**config.mk**
```make
export PLATFORM = ihp-sg13g2
export DESIGN_NAME = mem_access_sequencer
export DESIGN_NICKNAME = d
export VERILOG_FILES = /design/src/rtl/mem_access_sequencer.sv
export SDC_FILE = /design/constraint.sdc
export NUM_CORES = 1
export LEC_CHECK = 0
export ABC_AREA = 1
export BUFFER_PORTS_ARGS = -buffer_cell sg13g2_buf_2
export CORE_AREA = 17 17 80 83
export DETAILED_ROUTE_END_ITERATION = 16
export DIE_AREA = 0 0 97 100
export GPL_TIMING_DRIVEN = 0
export PLACE_DENSITY = 0.63
export SETUP_SLACK_MARGIN = 0.4
export SLEW_MARGIN = 30
export SYNTH_ARGS = -nofsm -noshare
export SYNTH_HDL_FRONTEND = slang
export SYNTH_SLANG_ARGS = --single-unit
```
**constraint.sdc**
```tcl
create_clock -name Clk -period 0.8 [get_ports Clk]
set_input_delay 0.24 -clock Clk [delete_from_list [all_inputs] [get_ports Clk]]
set_output_delay 0.24 -clock Clk [all_outputs]
set_load 0.05 [all_outputs]
```
**src/rtl/mem_access_sequencer.sv**
```systemverilog
// mem_access_sequencer: Moore FSM that sequences SPARC loads/stores through MAR/MDR and the ram512x8 MFC handshake.
// Optional MFC timeout fault is compiled in when MEM_TIMEOUT_EN is defined.
module mem_access_sequencer #(
    parameter int TIMEOUT_CYCLES = 16
) (
    input  logic       Clk,
    input  logic       Clr,
    input  logic       start,
    input  logic [5:0] op3,
    input  logic [2:0] addr_lsb,
    input  logic       MFC,
    output logic       busy,
    output logic       done,
    output logic       trap_align,
    output logic       trap_illegal,
    output logic       trap_timeout,
    output logic       alu_phase,
    output logic       MAR_Enable,
    output logic       MDR_Enable,
    output logic       MDR_Mux_select,
    output logic       RAM_enable,
    output logic [5:0] RAM_OpCode
);

    typedef enum logic [3:0] {
        S_IDLE,
        S_ADDR,
        S_DATA,
        S_ACCESS,
        S_CAPTURE,
        S_DONE,
        S_FAULT_ALIGN,
        S_FAULT_ILLEGAL,
        S_FAULT_TIMEOUT
    } state_t;

    state_t     state;
    state_t     state_nx;
    logic [5:0] op_q;
    logic       is_store;
    logic       misaligned;
    logic       unused_addr_bit;

    if (TIMEOUT_CYCLES < 1) begin : g_bad_timeout
        $error("TIMEOUT_CYCLES must be at least 1");
    end

    function automatic logic op_legal(input logic [5:0] op);
        case (op)
            6'b000000, 6'b000001, 6'b000010, 6'b001001, 6'b001010,
            6'b000100, 6'b000101, 6'b000110: op_legal = 1'b1;
            default:                         op_legal = 1'b0;
        endcase
    endfunction

    // Size lives in op_q[1:0]: 00 word, 01 byte, 10 half; bytes are always aligned.
    assign is_store        = op_q[2];
    assign misaligned      = ((op_q[1:0] == 2'b00) && (addr_lsb[1:0] != 2'b00)) ||
                             ((op_q[1:0] == 2'b10) && addr_lsb[0]);
    assign unused_addr_bit = addr_lsb[2];

    // NOTE: state registers use non-blocking (<=) so every flop samples pre-edge values.
    always_ff @(posedge Clk) begin
        if (!Clr) begin
            state <= S_IDLE;
            op_q  <= '0;
        end else begin
            state <= state_nx;
            if (state == S_IDLE && start) begin
                op_q <= op3;
            end
        end
    end

`ifdef MEM_TIMEOUT_EN
    localparam int CNT_W = $clog2(TIMEOUT_CYCLES + 1);
    logic [CNT_W-1:0] wait_cnt;
    logic             timeout_hit;

    // Held at zero outside ACCESS, so it is clear on every entry.
    always_ff @(posedge Clk) begin
        if (!Clr || state != S_ACCESS) begin
            wait_cnt <= '0;
        end else if (!MFC) begin
            wait_cnt <= wait_cnt + 1'b1;
        end
    end

    assign timeout_hit = (wait_cnt == CNT_W'(TIMEOUT_CYCLES - 1));
`endif

    // NOTE: every output and state_nx gets a default first so no latch is inferred.
    always_comb begin
        state_nx       = state;
        busy           = (state != S_IDLE);
        done           = 1'b0;
        trap_align     = 1'b0;
        trap_illegal   = 1'b0;
        trap_timeout   = 1'b0;
        alu_phase      = 1'b0;
        MAR_Enable     = 1'b0;
        MDR_Enable     = 1'b0;
        MDR_Mux_select = 1'b0;
        RAM_enable     = 1'b0;
        RAM_OpCode     = (state != S_IDLE) ? op_q : 6'b000000;

        case (state)
            S_IDLE: begin
                if (start) begin
                    state_nx = op_legal(op3) ? S_ADDR : S_FAULT_ILLEGAL;
                end
            end
            S_ADDR: begin
                MAR_Enable = 1'b1;
                if (misaligned)    state_nx = S_FAULT_ALIGN;
                else if (is_store) state_nx = S_DATA;
                else               state_nx = S_ACCESS;
            end
            S_DATA: begin
                MDR_Enable = 1'b1;
                alu_phase  = 1'b1;
                state_nx   = S_ACCESS;
            end
            S_ACCESS: begin
                RAM_enable = 1'b1;
                // MFC is tested first so a completion on the limit cycle still succeeds.
                if (MFC) begin
                    state_nx = is_store ? S_DONE : S_CAPTURE;
                end
`ifdef MEM_TIMEOUT_EN
                else if (timeout_hit) begin
                    state_nx = S_FAULT_TIMEOUT;
                end
`endif
            end
            S_CAPTURE: begin
                RAM_enable     = 1'b1;
                MDR_Enable     = 1'b1;
                MDR_Mux_select = 1'b1;
                state_nx       = S_DONE;
            end
            S_DONE: begin
                done     = 1'b1;
                state_nx = S_IDLE;
            end
            S_FAULT_ALIGN: begin
                done       = 1'b1;
                trap_align = 1'b1;
                state_nx   = S_IDLE;
            end
            S_FAULT_ILLEGAL: begin
                done         = 1'b1;
                trap_illegal = 1'b1;
                state_nx     = S_IDLE;
            end
            S_FAULT_TIMEOUT: begin
                done = 1'b1;
`ifdef MEM_TIMEOUT_EN
                trap_timeout = 1'b1;
`endif
                state_nx = S_IDLE;
            end
            default: state_nx = S_IDLE;
        endcase
    end

endmodule
```
* Word level (Yosys, flattened, before mapping)
Memory sizes are Yosys's and may differ from the RTL's.
Cells that the tools add are included.
** Word-level totals
- ROM bits :: 16
- Output and inout port bits :: 16
- Memories :: 1
- Flip-flop bits (word level) :: 10
- Word-level logic and storage cells :: 46
- RAM bits :: 0
- Latch bits :: 0
- Bits of input ports :: 13
** Memory list
- (no name shown) :: depth 16, width 1, read ports 1, clocked after Yosys merged registers in 0, wr ports 0, line 49 : case (op)
** Cells by class
- Eq/ne operators :: 11
- Div/mod/pow operators :: 0
- Add/sub/neg operators :: 0
- Order comparisons :: 0
- Shift-type cells :: 0
- Reductions and logical operators :: 13
- Multipliers :: 0
- Bitwise operators :: 0
- Multiplexer cells :: 19
** Operator list (count)
- $pmux 4 s5 :: 1
- $eq 4x3->1 const B :: 4
- $mux 1 :: 13
- $eq 4x2->1 const B :: 2
- $mux 4 :: 2
- $mux 3 :: 2
- $mux 6 :: 1
- $eq 4x1->1 const B :: 1
- $eq 4x4->1 const B :: 1
- $logic_not 2->1 :: 2
- $logic_not 4->1 :: 1
- $ne 2x2->1 const B :: 2
- $reduce_bool 4->1 :: 1
- $reduce_or 2->1 :: 2
- $reduce_or 4->1 :: 1
- $logic_and 1x1->1 :: 3
- $eq 2x2->1 const B :: 1
- $reduce_and 2->1 :: 1
- $reduce_bool 2->1 :: 1
- $logic_or 1x1->1 :: 1

* Longest topological paths before layout
Gate-level depths: netlist of the first run.
- Depth in word-level cells :: 7
- Mapped depth :: 7
- Depth with buffers taken out :: 7

* Least setup slack after synthesis of the first run
Ideal clock, no wire load.
- Path kind :: reg2reg
- Start point :: reg state[0]
- End point :: reg state[0]
- Path buffers :: 0
- Stages on the path, launching flop included :: 7
- Slack :: -0.487 ns
- Arrival time :: 1.167 ns
- Required time :: 0.680 ns
- Clock period less this slack :: 1.287 ns
- Library setup time :: 0.120 ns
- Cell sequence :: dfrbpq_1 inv_1 nor3_1 inv_1 nor3_1 nor2_1 nor2_1
** Between the ends
- Cells in the longest elaborated chain, start to end :: 3
- Elaborated cells between the ends (all ways) :: 9
- Those cells by class :: eq/ne: 6; mux: 1; reduce/logical: 2
** RTL lines
- start, declared :: line 37 : state_t state;
- start signal, assigned :: line 68 : state <= state_nx;
- $eq 4x2->1 / $logic_not 4->1 (equally long branches) :: line 107 : case (state)
- $ne 2x2->1 (no line)
- $reduce_and 2->1 (no line)
Several ways; a longest one is shown, not always the timed one.
A chain may end at the register's enable or synchronous reset.

* Final worst setup path of the first run
- Start point :: reg state[0]
- End point :: out MDR_Enable
** Between the ends
- Cells in the longest elaborated chain, start to end :: 3
- Elaborated cells between the ends (all ways) :: 4
- Those cells by class :: eq/ne: 2; mux: 1; reduce/logical: 1
** RTL lines
- $eq 4x3->1 / $eq 4x2->1 (equally long branches) :: line 107
- $reduce_or 2->1 (no line) *
- $mux 1 * :: line 107
- end, declared :: line 19 : output logic MDR_Enable,
Every way passes the cells marked *; elsewhere a longest branch is shown, timed or not.

==> metrics.md, run 1 <==
| Metric | Value |
|---|---|
| Placed Instances | 130 |
| WP data arrival | 0.87 ns |
| P per Cell Area | 1790 nW/µm² |
| DP Wirelength | 2060 µm |
| Total CTS buffers | 3 |
| Most frequent cells in the layout | 20 x buf_2, 19 x buf_8, 18 x buf_1 |
| Non-Filler Instances | 160 |
| Antenna viol nets, final | 0 |
| Vias in the first global route | 784 |
| Syn avg cell area | approximately 12 µm² |
| Reg area | around 450 µm² |
| Static leakage | 123 nW |
| I/O Buffers | 26 |
| Initial DRC count | 85 |
| Largest net degree at the start of global routing | 9 |
| Synthesis-to-finish area growth | 90.0% |
| Clock Skews | roughly 0.005 ns |
| Reg-to-Reg Start | state[0] |
| Multi-input gate area | 626 µm² |
| RSZ-0062 raised after global routing | yes |
| Vias | 788 |
| Critical path type | reg2out |
| Reg clk slew, reported paths | 0.06 ns |
| Max frequency | roughly 900 MHz |
| Max-fanout violation count | 0 |
| Slew Limit Headroom | 0.931 |
| Root Buffer | buf_2 |
| DR WL/cell | approximately 20 µm |
| Total of max-cap violations | 0 |
| GR Util All Layers | 0.0486 |
| Setup TNS | -5.06 ns |
| Tap cell count | 0 |
| Clock Sinks | 9 |
| Synth Instances | 94 |
| Nets | 174 |
| CP Launch Point | state[0] |
| Failing checks | negative setup slack |
| Sequential area share after synthesis | 0.396 |
| Drt total wl | roughly 3200 µm |
| Deepest clock path buffer count | 2 |
| Initial Util | 0.295 |
| HP Start | op3[5] |
| CTS tree | built |
| Total gr overflow | 0 |
| Metal3 routed WL | between 1000 and 1500 µm |
| Hold Vio Cnt, Final | 0 |
| Flops & latches, synth | 9 |
| Chip height | 100 µm |
| Yosys Warn Count | 1 |
| Status | finished with violations |
| RePlAce Congestion | 0.499 |
| Finish-stage setup viols | 24 |
| CP required | around 0.56 ns |
| H-tree depth | 1 |
| Commonest non-fill, non-tap cell in the layout | buf_2 |
| Layout cell share with drive strength beyond 1 | 0.444 |
| Drt drc | 0 |
| First-pass GRT wire length | 4920 µm |
| Worst Setup Start Kind | flop |
| Crit path max fanout | 3 |
| Initial antenna violation count | 0 |
| Num rows | 16 |
| Count of pins over their slew limit | 0 |
| CP Capture Type | output port |
| Pre-Repair DR Iteration Count | 4 |
| Final min period | 1.11 ns |
| Cts hold-fix bufs | 0 |
| Class of the worst hold path | in2reg |
| WL Metal4 | 145 µm |
| Vias per inst | 4.93 |
| Finished Cell Area | 2110 µm² |
| Die width | 97 µm |
| Peak supply drop | 0.00984 V |
| DP Area | about 1500 µm² |
| Tightest Pin Transition | approximately 0.17 ns |
| Unique masters post-synth | 19 |
| IO Count | 29 |
| Final WS setup | -0.309 ns |
| Mapped cell area | 1110 µm² |
| Fill cells | 228 |
| Placeable Area | 3770 µm² |
| Clock latency on the worst-skew pair | ~0.16 ns |
| Die ar. | 9700 µm² |
| Ant. Diodes | 0 |
| Final worst-path cycle share | 1.39 |
| Routed Metal2 length | about 1700 µm |
| Finished Core Util | 0.560 |
==> path summary, 6_finish.rpt <==
| path | end | slack (ns) | cells after the start |
|---|---|---|---|
| setup reg to reg | state[1] | -0.24 | 10 |
| hold reg to reg | op_q[3] | 0.31 | 2 |
| setup / recovery | MDR_Enable | -0.31 | 6 |
| hold / removal | op_q[5] | 0.28 | 3 |
==> cell type report <==
class                   count  share of cell area
plain buffers               2              0.0146
inverters                  15              0.0532
multi-input cells          66               0.296
flip-flops and latches      9               0.211
clock buffers               3              0.0129
clock inverters             1             0.00258
repair buffers             54               0.375
tie cells                  10              0.0343
==> where the power goes <==
group          internal, mW  switching, mW
clock network        0.0783         0.0996
registers             0.831         0.0797
logic                  1.35           1.33
total                  2.26           1.51
==> critical path, cell delays in order, from the launching register on <==
cell and delay (ns):
dfrbpq_2 0.21, buf_8 0.09, inv_8 0.02, nand3_1 0.14, buf_2 0.13, nand2_2 0.04, buf_8 0.09
==> logic make-up after synthesis <==
family	count (synthesis)	synth area share
buf+inv	17	0.0979
simple gates	50	0.362
compound gates	16	0.131
other cells	2	0.0131
flops	9	0.396
==> flip-flops by register name (all words and copies together), names as in the netlist <==
| name | count |
|---|---|
| op_q | 6 |
| state | 3 |
==> stage by stage <==
stage	setup WS, ns	hold slack, ns	total power [mW]
4_1_cts	-0.262	0.274	3.43
3_5_place_dp	-0.497	0.294	2.37
3_3_place_gp	-0.125	0.292	2.33
6_report	-0.309	0.284	3.77
5_1_grt	-0.367	0.288	4.00
2_1_floorplan	-0.185	0.280	1.98
==> synth_stat cells (all sizes together) <==
master / instances / area [µm²]
a21oi: 9 / 81.6
buf: 2 / 21.8
dfrbpq: 9 / 441
inv: 15 / 87.1
nand2: 16 / 123
nand2b: 2 / 18.1
nand3: 2 / 18.1
nand3b: 1 / 12.7
nand4: 1 / 10.9
nor2: 21 / 156
nor2b: 5 / 45.4
nor3: 2 / 18.1
o21ai: 7 / 63.5
tiehi: 1 / 7.26
tielo: 1 / 7.26
==> per-layer routing <==
metal	vias to the layer above	global-route usage	share of wire
Metal1	420	-	-
Metal2	346	0.130	0.54
Metal3	22	0.0695	0.42
Metal4	0	0.00479	0.045
Metal5	-	0	0
==> timing repair <==
item	CTS	global route
pin swaps	9	10
gates resized for setup	46	14
setup buffers	20	6
setup endpoints to repair	24	24
cloned	0	0
Note: power is estimated with default switching activity, not from simulation.
==> run 2, diff against run 1 <==
--- a/config.mk
+++ b/config.mk
@@ -5,13 +5,12 @@
 export SDC_FILE = /design/constraint.sdc
 export NUM_CORES = 1
 export LEC_CHECK = 0
-export ABC_AREA = 1
 export BUFFER_PORTS_ARGS = -buffer_cell sg13g2_buf_2
 export CORE_AREA = 17 17 80 83
 export DETAILED_ROUTE_END_ITERATION = 16
 export DIE_AREA = 0 0 97 100
 export GPL_TIMING_DRIVEN = 0
-export PLACE_DENSITY = 0.63
+export PLACE_DENSITY = 0.64
 export SETUP_SLACK_MARGIN = 0.4
 export SLEW_MARGIN = 30
 export SYNTH_ARGS = -nofsm -noshare
==> run 2 against run 1 <==
Net effect: the run still ends with negative setup slack unresolved; clock-buffer cell count is the same; sequential share of layout area shrank 0.60 points; non-clock buffer count is 11 lower; wire length decreased by 9.2%; via count down 15%; core utilization up 1.4 points; power up 2.0%; die area unchanged; clock skew is 0.00097 ns lower; critical endpoint is now MAR_Enable.
==> metrics.md, run 2 <==
| Metric | Value |
|---|---|
| Status | finished with violations (unchanged) |
| Failing checks | negative setup slack (unchanged) |
| Top Family by Delay on Critical Path | buffers and inverters (unchanged) |
| Placeable Area | 3770 µm² (unchanged) |
| Deepest clock path buffer count | 2 (unchanged) |
| Worst slack, placed | -0.522 ns (was -0.497 ns) |
| Final hold slack | 0.294 ns (was 0.284 ns) |
| CTS tree | built (unchanged) |
| Critical-path top delay cell | dfrbpq_2 (unchanged) |
| Critical path type | reg2out (unchanged) |
| Clock Sinks | 9 (unchanged) |
| Reg-to-Reg Start | state[1] (was state[0]) |
| Tightest Pin Transition | 0.165 ns (was 0.173 ns) |
| Power Total | 3.85 mW (was 3.77 mW) |
| GR Util Metal2 | 0.116 (was 0.130) |
| Clock latency on the worst-skew pair | 0.16 ns (about the same) |
| First-pass GRT wire length | 4630 µm (was 4920 µm) |
| Max FFs per register | 6 (unchanged) |
| Sequential area share after synthesis | 0.386 (was 0.396) |
| Cell breakdown of the critical path | buf_8 > buf_16 > buf_1 > buf_8 > nor3_2 > buf_8 (was buf_8 > inv_8 > nand3_1 > buf_2 > nand2_2 > buf_8) |
| Drt drc | 0 (unchanged) |
| DP Wirelength | 2030 µm (was 2060 µm) |
| Root Buffer | buf_2 (unchanged) |
| Crit-path max cell delay | 0.19 ns (was 0.21 ns) |
| Most flops, register | op_q (unchanged) |
| Total CTS buffers | 3 (unchanged) |
| Gr busiest metal | Metal2 (unchanged) |
| Static leakage | 126 nW (was 123 nW) |
| Most frequent CP cell | buf_8 (unchanged) |
| Chip height | 100 µm (unchanged) |
| Hold Vio Cnt, Final | 0 (unchanged) |
| RSZ-0062 raised after global routing | yes (unchanged) |
| Pre-Repair DR Iteration Count | 4 (unchanged) |
| Peak supply drop | 0.0175 V (was 0.00984 V) |
| Total of max-cap violations | 0 (unchanged) |
| Yosys top cell area share | 0.386 (was 0.396) |
| Drt total wl | 2920 µm (was 3220 µm) |
| Layout cell share with drive strength beyond 1 | 0.515 (was 0.444) |
| Max-fanout violation count | 0 (unchanged) |
| GRT Metal3 Usage | 0.0741 (was 0.0695) |
| Ant. Diodes | 0 (unchanged) |
| Commonest non-fill, non-tap cell in the layout | buf_8 (was buf_2) |
| Num rows | 16 (unchanged) |
| Synthesis-to-finish area growth | 89.8% (was 90.0%) |
| Antenna viol nets, final | 0 (unchanged) |
| Final min period | 1.12 ns (was 1.11 ns) |
| Nets | 146 (was 174) |
| Compound-Gate Fraction of Synth Area | 0.149 (was 0.131) |
| Cell taking the most area after synthesis | dfrbpq_1 (unchanged) |
| Top Registers | op_q: 6 flops, state: 3 flops (unchanged) |
| WP data arrival | 0.88 ns (was 0.87 ns) |
| CP Launch Point | state[1] (was state[0]) |
| Non-Filler Instances | 132 (was 160) |
| Tap cell count | 0 (unchanged) |
| RePlAce Congestion | 0.516 (was 0.499) |
| Clock Skews | 0.00412 ns (was 0.00510 ns) |
| Total gr overflow | 0 (unchanged) |
| Final WS setup | -0.320 ns (was -0.309 ns) |
| Synth top area cells | dfrbpq_1 39%, mux2_1 9.5%, and2_1 7.2%, a21oi_1 5.6%, nor2b_1 5.6% (was dfrbpq_1 40%, nor2_1 13%, nand2_1 9.1%, a21oi_1 7.3%, inv_1 6.9%) |
| Flops & latches, synth | 9 (unchanged) |
| Class of the worst hold path | in2reg (unchanged) |
| IO Count | 29 (unchanged) |
| Die width | 97 µm (unchanged) |
| Count of pins over their slew limit | 0 (unchanged) |
| P per Cell Area | 1780 nW/µm² (was 1790 nW/µm²) |
| Finished Core Util | 0.574 (was 0.560) |
| Combinational family with the most area after synthesis | simple AND/OR/NAND/NOR gates (unchanged) |
| H-tree depth | 1 (unchanged) |
| Top FF cell, synth | dfrbpq_1 (unchanged) |
| GR Util All Layers | 0.0460 (was 0.0486) |
| Fill cells | 206 (was 228) |
| Reg clk slew, reported paths | 0.06 ns (about the same) |
| Finish-stage setup viols | 24 (unchanged) |
| Initial Util | 0.302 (was 0.295) |
| Largest net degree at the start of global routing | 9 (unchanged) |
| Syn avg cell area | 14.4 µm² (was 11.8 µm²) |
| Multi-input gate area | 677 µm² (was 626 µm²) |
| Most frequent cells in the layout | 21 x buf_8, 14 x buf_2, 9 x and2_1, 9 x tiehi (was 20 x buf_2, 19 x buf_8, 18 x buf_1) |
| Mapped cell area | 1140 µm² (was 1110 µm²) |
| Slew Limit Headroom | 0.934 (was 0.931) |
| HP Start | Clr (was op3[5]) |
| Initial DRC count | 39 (was 85) |
| DR WL/cell | 22.1 µm (was 20.1 µm) |
| Vias per inst | 5.07 (was 4.93) |
| Final worst-path cycle share | 1.40 (was 1.39) |
| Worst Setup Start Kind | flop (unchanged) |
| Crit path max fanout | 6 (was 3) |
| Reg area | 445 µm² (was 446 µm²) |
| CP Buf/Inv Count | 5 (was 4) |
| Vias in the first global route | 711 (was 784) |
| Top cells by instance count after synthesis | 9 x and2_1, 9 x dfrbpq_1, 7 x a21oi_1, 7 x nor2_1, 7 x nor2b_1 (was 20 x nor2_1, 14 x inv_1, 14 x nand2_1) |
| Vias | 669 (was 788) |
| Die ar. | 9700 µm² (unchanged) |
| Yosys Warn Count | 1 (unchanged) |
| I/O Buffers | 26 (unchanged) |
| Max frequency | 893 MHz (was 902 MHz) |
| CP Capture Type | output port (unchanged) |
| Placed Instances | 116 (was 130) |
| Cts hold-fix bufs | 0 (unchanged) |
| Post-synthesis xor/xnor area fraction | 0 (unchanged) |
| Initial antenna violation count | 0 (unchanged) |
| Metal4 global-route usage | 0 (was 0.00479) |
| Mux contribution to synthesized area | 0.0954 (was 0) |
| CP required | 0.56 ns (about the same) |
| Synth Instances | 79 (was 94) |
| Unique masters post-synth | 21 (was 19) |
| Simple-gate share of the synthesized area | 0.273 (was 0.362) |
## run 2: changes by cell type in the layout (fill, tap and decap cells not counted), sizes merged, moves of 3 or more
cell	change
mux2	+6
buf	-11
inv	-9
nand2b	+3
and2	+9
nand2	-14
nor2	-14
## run 2: area by class of cell
| type | count | area share |
|---|---|---|
| Clock buffer | 3 | 0.0126 |
| Buffer | 4 | 0.0360 |
| Tie cell | 10 | 0.0335 |
| Multi-Input combinational cell | 58 | 0.312 |
| Clock inverter | 1 | 0.00251 |
| Sequential cell | 9 | 0.205 |
| Inverter | 6 | 0.0243 |
| Timing Repair Buffer | 41 | 0.374 |
## run 2: worst paths after layout
kind / end / slack [ns] / cells after the start
worst min-delay path: op_q[4] / 0.29 / 2
worst max-delay path: MAR_Enable / -0.32 / 6
worst max register to register: state[2] / -0.26 / 9
worst min register to register: state[0] / 0.39 / 3
## run 2: layer usage
layer / vias up / wire length, µm
Metal4: 0 / 55
Metal5: - / 0
Metal3: 12 / 1340
Metal1: 364 / -
Metal2: 293 / 1520
## run 2: worst reg2reg max path: stages (launching register included)
cell	delay, ns
dfrbpq_2	0.19
buf_8	0.08
buf_16	0.07
nor3_2	0.10
buf_8	0.12
inv_8	0.04
buf_8	0.07
buf_8	0.07
a21o_1	0.14
a21oi_2	0.07
## run 2: metrics by stage
step	instance area, µm²	setup TNS [ns]
4_1_cts	2060	-6.35
6_report	2170	-6.33
3_3_place_gp	1490	-4.17
2_1_floorplan	1250	-2.88
3_5_place_dp	1510	-8.46
5_1_grt	2170	-7.74
## run 2: where the power goes
| part | internal [mW] | switching [mW] |
|---|---|---|
| combinational | 1.63 | 1.22 |
| clock | 0.0782 | 0.0961 |
| sequential | 0.776 | 0.0463 |
| total | 2.49 | 1.36 |
## run 2: kinds of logic after synthesis
| logic type | Yosys count |
|---|---|
| AND/OR/NAND/NOR | 35 |
| other | 2 |
| AO/OA/AOI/OAI | 17 |
| buffers and inverters | 10 |
| multiplexers | 6 |
| flip-flops | 9 |
## run 2: timing repair
action,CTS,global route
endpoints found under the setup margin,24,24
pin swaps,5,5
setup buffers,10,2
resized for setup,58,11
==> run 3, diff against run 2 <==
--- a/config.mk
+++ b/config.mk
@@ -10,7 +10,6 @@
 export DETAILED_ROUTE_END_ITERATION = 16
 export DIE_AREA = 0 0 97 100
 export GPL_TIMING_DRIVEN = 0
-export PLACE_DENSITY = 0.64
 export SETUP_SLACK_MARGIN = 0.4
 export SLEW_MARGIN = 30
 export SYNTH_ARGS = -nofsm -noshare
==> run 3 against run 2 <==
Net effect: the flow still finishes with violations (negative setup slack); hold slack got worse by 0.0061 ns; fmax increased by 2.1%; critical path depth unchanged; combinational power increased by 4%; register-to-register slack about the same; die area unchanged; largest cell class unchanged; largest power group unchanged.
==> metrics.md, run 3 (synthesized netlist as in run 2, its figures left out) <==
| Metric | Value |
|---|---|
| Final hold slack | 0.288 ns (was 0.294 ns) |
| Most flops, register | op_q (unchanged) |
| Reg clk slew, reported paths | 0.06 ns (about the same) |
| Critical-path top delay cell | dfrbpq_2 (unchanged) |
| Power Total | 3.97 mW (was 3.85 mW) |
| Clock Skews | 0.00840 ns (was 0.00412 ns) |
| Static leakage | 125 nW (was 126 nW) |
| CP Capture Type | output port (unchanged) |
| Worst Setup Start Kind | flop (unchanged) |
| Failing checks | negative setup slack (unchanged) |
| Final WS setup | -0.297 ns (was -0.320 ns) |
| Seq pwr share | 0.209 (was 0.214) |
| Num rows | 16 (unchanged) |
| H-tree depth | 1 (unchanged) |
| DR WL/cell | 22.0 µm (was 22.1 µm) |
| CP required | 0.56 ns (about the same) |
| Max-fanout violation count | 0 (unchanged) |
| Crit path max fanout | 8 (was 6) |
| Crit-path max cell delay | 0.19 ns (about the same) |
| IO Count | 29 (unchanged) |
| Tap cell count | 0 (unchanged) |
| Initial antenna violation count | 0 (unchanged) |
| Drt total wl | 3040 µm (was 2920 µm) |
| Hold Vio Cnt, Final | 0 (unchanged) |
| Count of pins over their slew limit | 0 (unchanged) |
| Slew Limit Headroom | 0.932 (was 0.934) |
| RePlAce Congestion | 0.544 (was 0.516) |
| CTS tree | built (unchanged) |
| I/O Buffers | 26 (unchanged) |
| Vias | 685 (was 669) |
| Drt drc | 0 (unchanged) |
| Synthesis-to-finish area growth | 96.8% (was 89.8%) |
| DP Wirelength | 2120 µm (was 2030 µm) |
| Most frequent CP cell | buf_8 (unchanged) |
| Vias in the first global route | 725 (was 711) |
| Switching part of the total power | 0.354 (about the same) |
| Root Buffer | buf_2 (unchanged) |
| Status | finished with violations (unchanged) |
| Layout cell share with drive strength beyond 1 | 0.500 (was 0.515) |
| Ant. Diodes | 0 (unchanged) |
| Peak supply drop | 0.00987 V (was 0.0175 V) |
| Most frequent cells in the layout | 20 x buf_8, 14 x buf_2, 12 x buf_1 (was 21 x buf_8, 14 x buf_2, 9 x and2_1, 9 x tiehi) |
| Max FFs per register | 6 (unchanged) |
| Commonest non-fill, non-tap cell in the layout | buf_8 (unchanged) |
| Cell breakdown of the critical path | buf_8 > buf_16 > nor3_2 > buf_8 > nor2b_2 > buf_8 (was buf_8 > buf_16 > buf_1 > buf_8 > nor3_2 > buf_8) |
| Die width | 97 µm (unchanged) |
| CP Buf/Inv Count | 4 (was 5) |
| Initial Util | 0.302 (unchanged) |
| Largest net degree at the start of global routing | 9 (unchanged) |
| Nets | 152 (was 146) |
| First-pass GRT wire length | 4550 µm (was 4630 µm) |
| Total gr overflow | 0 (unchanged) |
| P per Cell Area | 1770 nW/µm² (was 1780 nW/µm²) |
| Top Registers | op_q: 6 flops, state: 3 flops (unchanged) |
| Antenna viol nets, final | 0 (unchanged) |
| Total CTS buffers | 3 (unchanged) |
| Deepest clock path buffer count | 2 (unchanged) |
| Worst slack, placed | -0.515 ns (was -0.522 ns) |
| Class of the worst hold path | in2reg (unchanged) |
| Chip height | 100 µm (unchanged) |
| Die ar. | 9700 µm² (unchanged) |
| Tightest Pin Transition | 0.171 ns (was 0.165 ns) |
| Vias per inst | 4.96 (was 5.07) |
| Clock Sinks | 9 (unchanged) |
| Finish-stage setup viols | 24 (unchanged) |
| Net Sw Power | 1.40 mW (was 1.36 mW) |
| DP Area | 1510 µm² (unchanged) |
| Pre-Repair DR Iteration Count | 4 (unchanged) |
| Total internal power | 2.56 mW (was 2.49 mW) |
| Total of max-cap violations | 0 (unchanged) |
| Clk pwr share | 0.046 (was 0.045) |
| Finished Cell Area | 2250 µm² (was 2170 µm²) |
| Final worst-path cycle share | 1.37 (was 1.40) |
| Placeable Area | 3770 µm² (unchanged) |
| WP data arrival | 0.86 ns (was 0.88 ns) |
| Max frequency | 911 MHz (was 893 MHz) |
| Final min period | 1.10 ns (was 1.12 ns) |
| GR Util All Layers | 0.0449 (was 0.0460) |
| Combinational share of power | 0.745 (was 0.741) |
| RSZ-0062 raised after global routing | yes (unchanged) |
| Top Family by Delay on Critical Path | buffers and inverters (unchanged) |
| Initial DRC count | 53 (was 39) |
| Setup TNS | -6.40 ns (was -6.33 ns) |
| Clock latency on the worst-skew pair | 0.16 ns (about the same) |
| Critical path type | reg2out (unchanged) |
## run 3: path summary, 6_finish.rpt
kind | slack (ns) | depth (start not counted) | endpoint | start
worst max-delay path | -0.30 | 6 | RAM_OpCode[4] | state[1]
worst min-delay path | 0.29 | 2 | op_q[1] | Clr
worst max register to register | -0.26 | 9 | state[1] | state[1]
worst min register to register | 0.39 | 2 | op_q[3] | op_q[3]
## run 3: final cells by class
cell class,instances,area [µm²]
plain buffers,4,78.0
clock buffers,3,27.2
clock inverters,1,5.44
fillers,186,1530
inverters,6,63.5
multi-input cells,58,671
flip-flops and latches,9,446
tie cells,10,72.6
repair buffers,47,882
## run 3: routing by layer
layer	up-vias	GRT usage	routed length, µm
Metal5	-	0	0
Metal4	0	0	36
Metal3	10	0.0710	1360
Metal2	297	0.115	1640
Metal1	378	-	-
## run 3: power by group through the flow
stage               Combinational [mW]  Clock, mW  Sequential (mW)
floorplan                         1.16          0            0.823
detailed placement                1.51          0            0.836
global placement                  1.46          0            0.832
global route                      3.10      0.214            0.836
finish                            2.96      0.182            0.828
CTS                               2.58      0.187            0.819
## run 3: metrics by stage
| stage | util | std cells |
|---|---|---|
| floorplan | - | 87 |
| global placement | 0.394 | 113 |
| detailed placement | 0.400 | 116 |
| CTS | 0.549 | 131 |
| global route | 0.595 | 138 |
| finish | 0.595 | 138 |
## run 3: timing repair
| action | in CTS | in global routing |
|---|---|---|
| setup buffers | 11 | 7 |
| setup endpoints to repair | 24 | 24 |
| gates resized for setup | 58 | 15 |
| hold buffers | 0 | 0 |
| pin swaps | 7 | 8 |
| hold endpoints to repair | 0 | 0 |
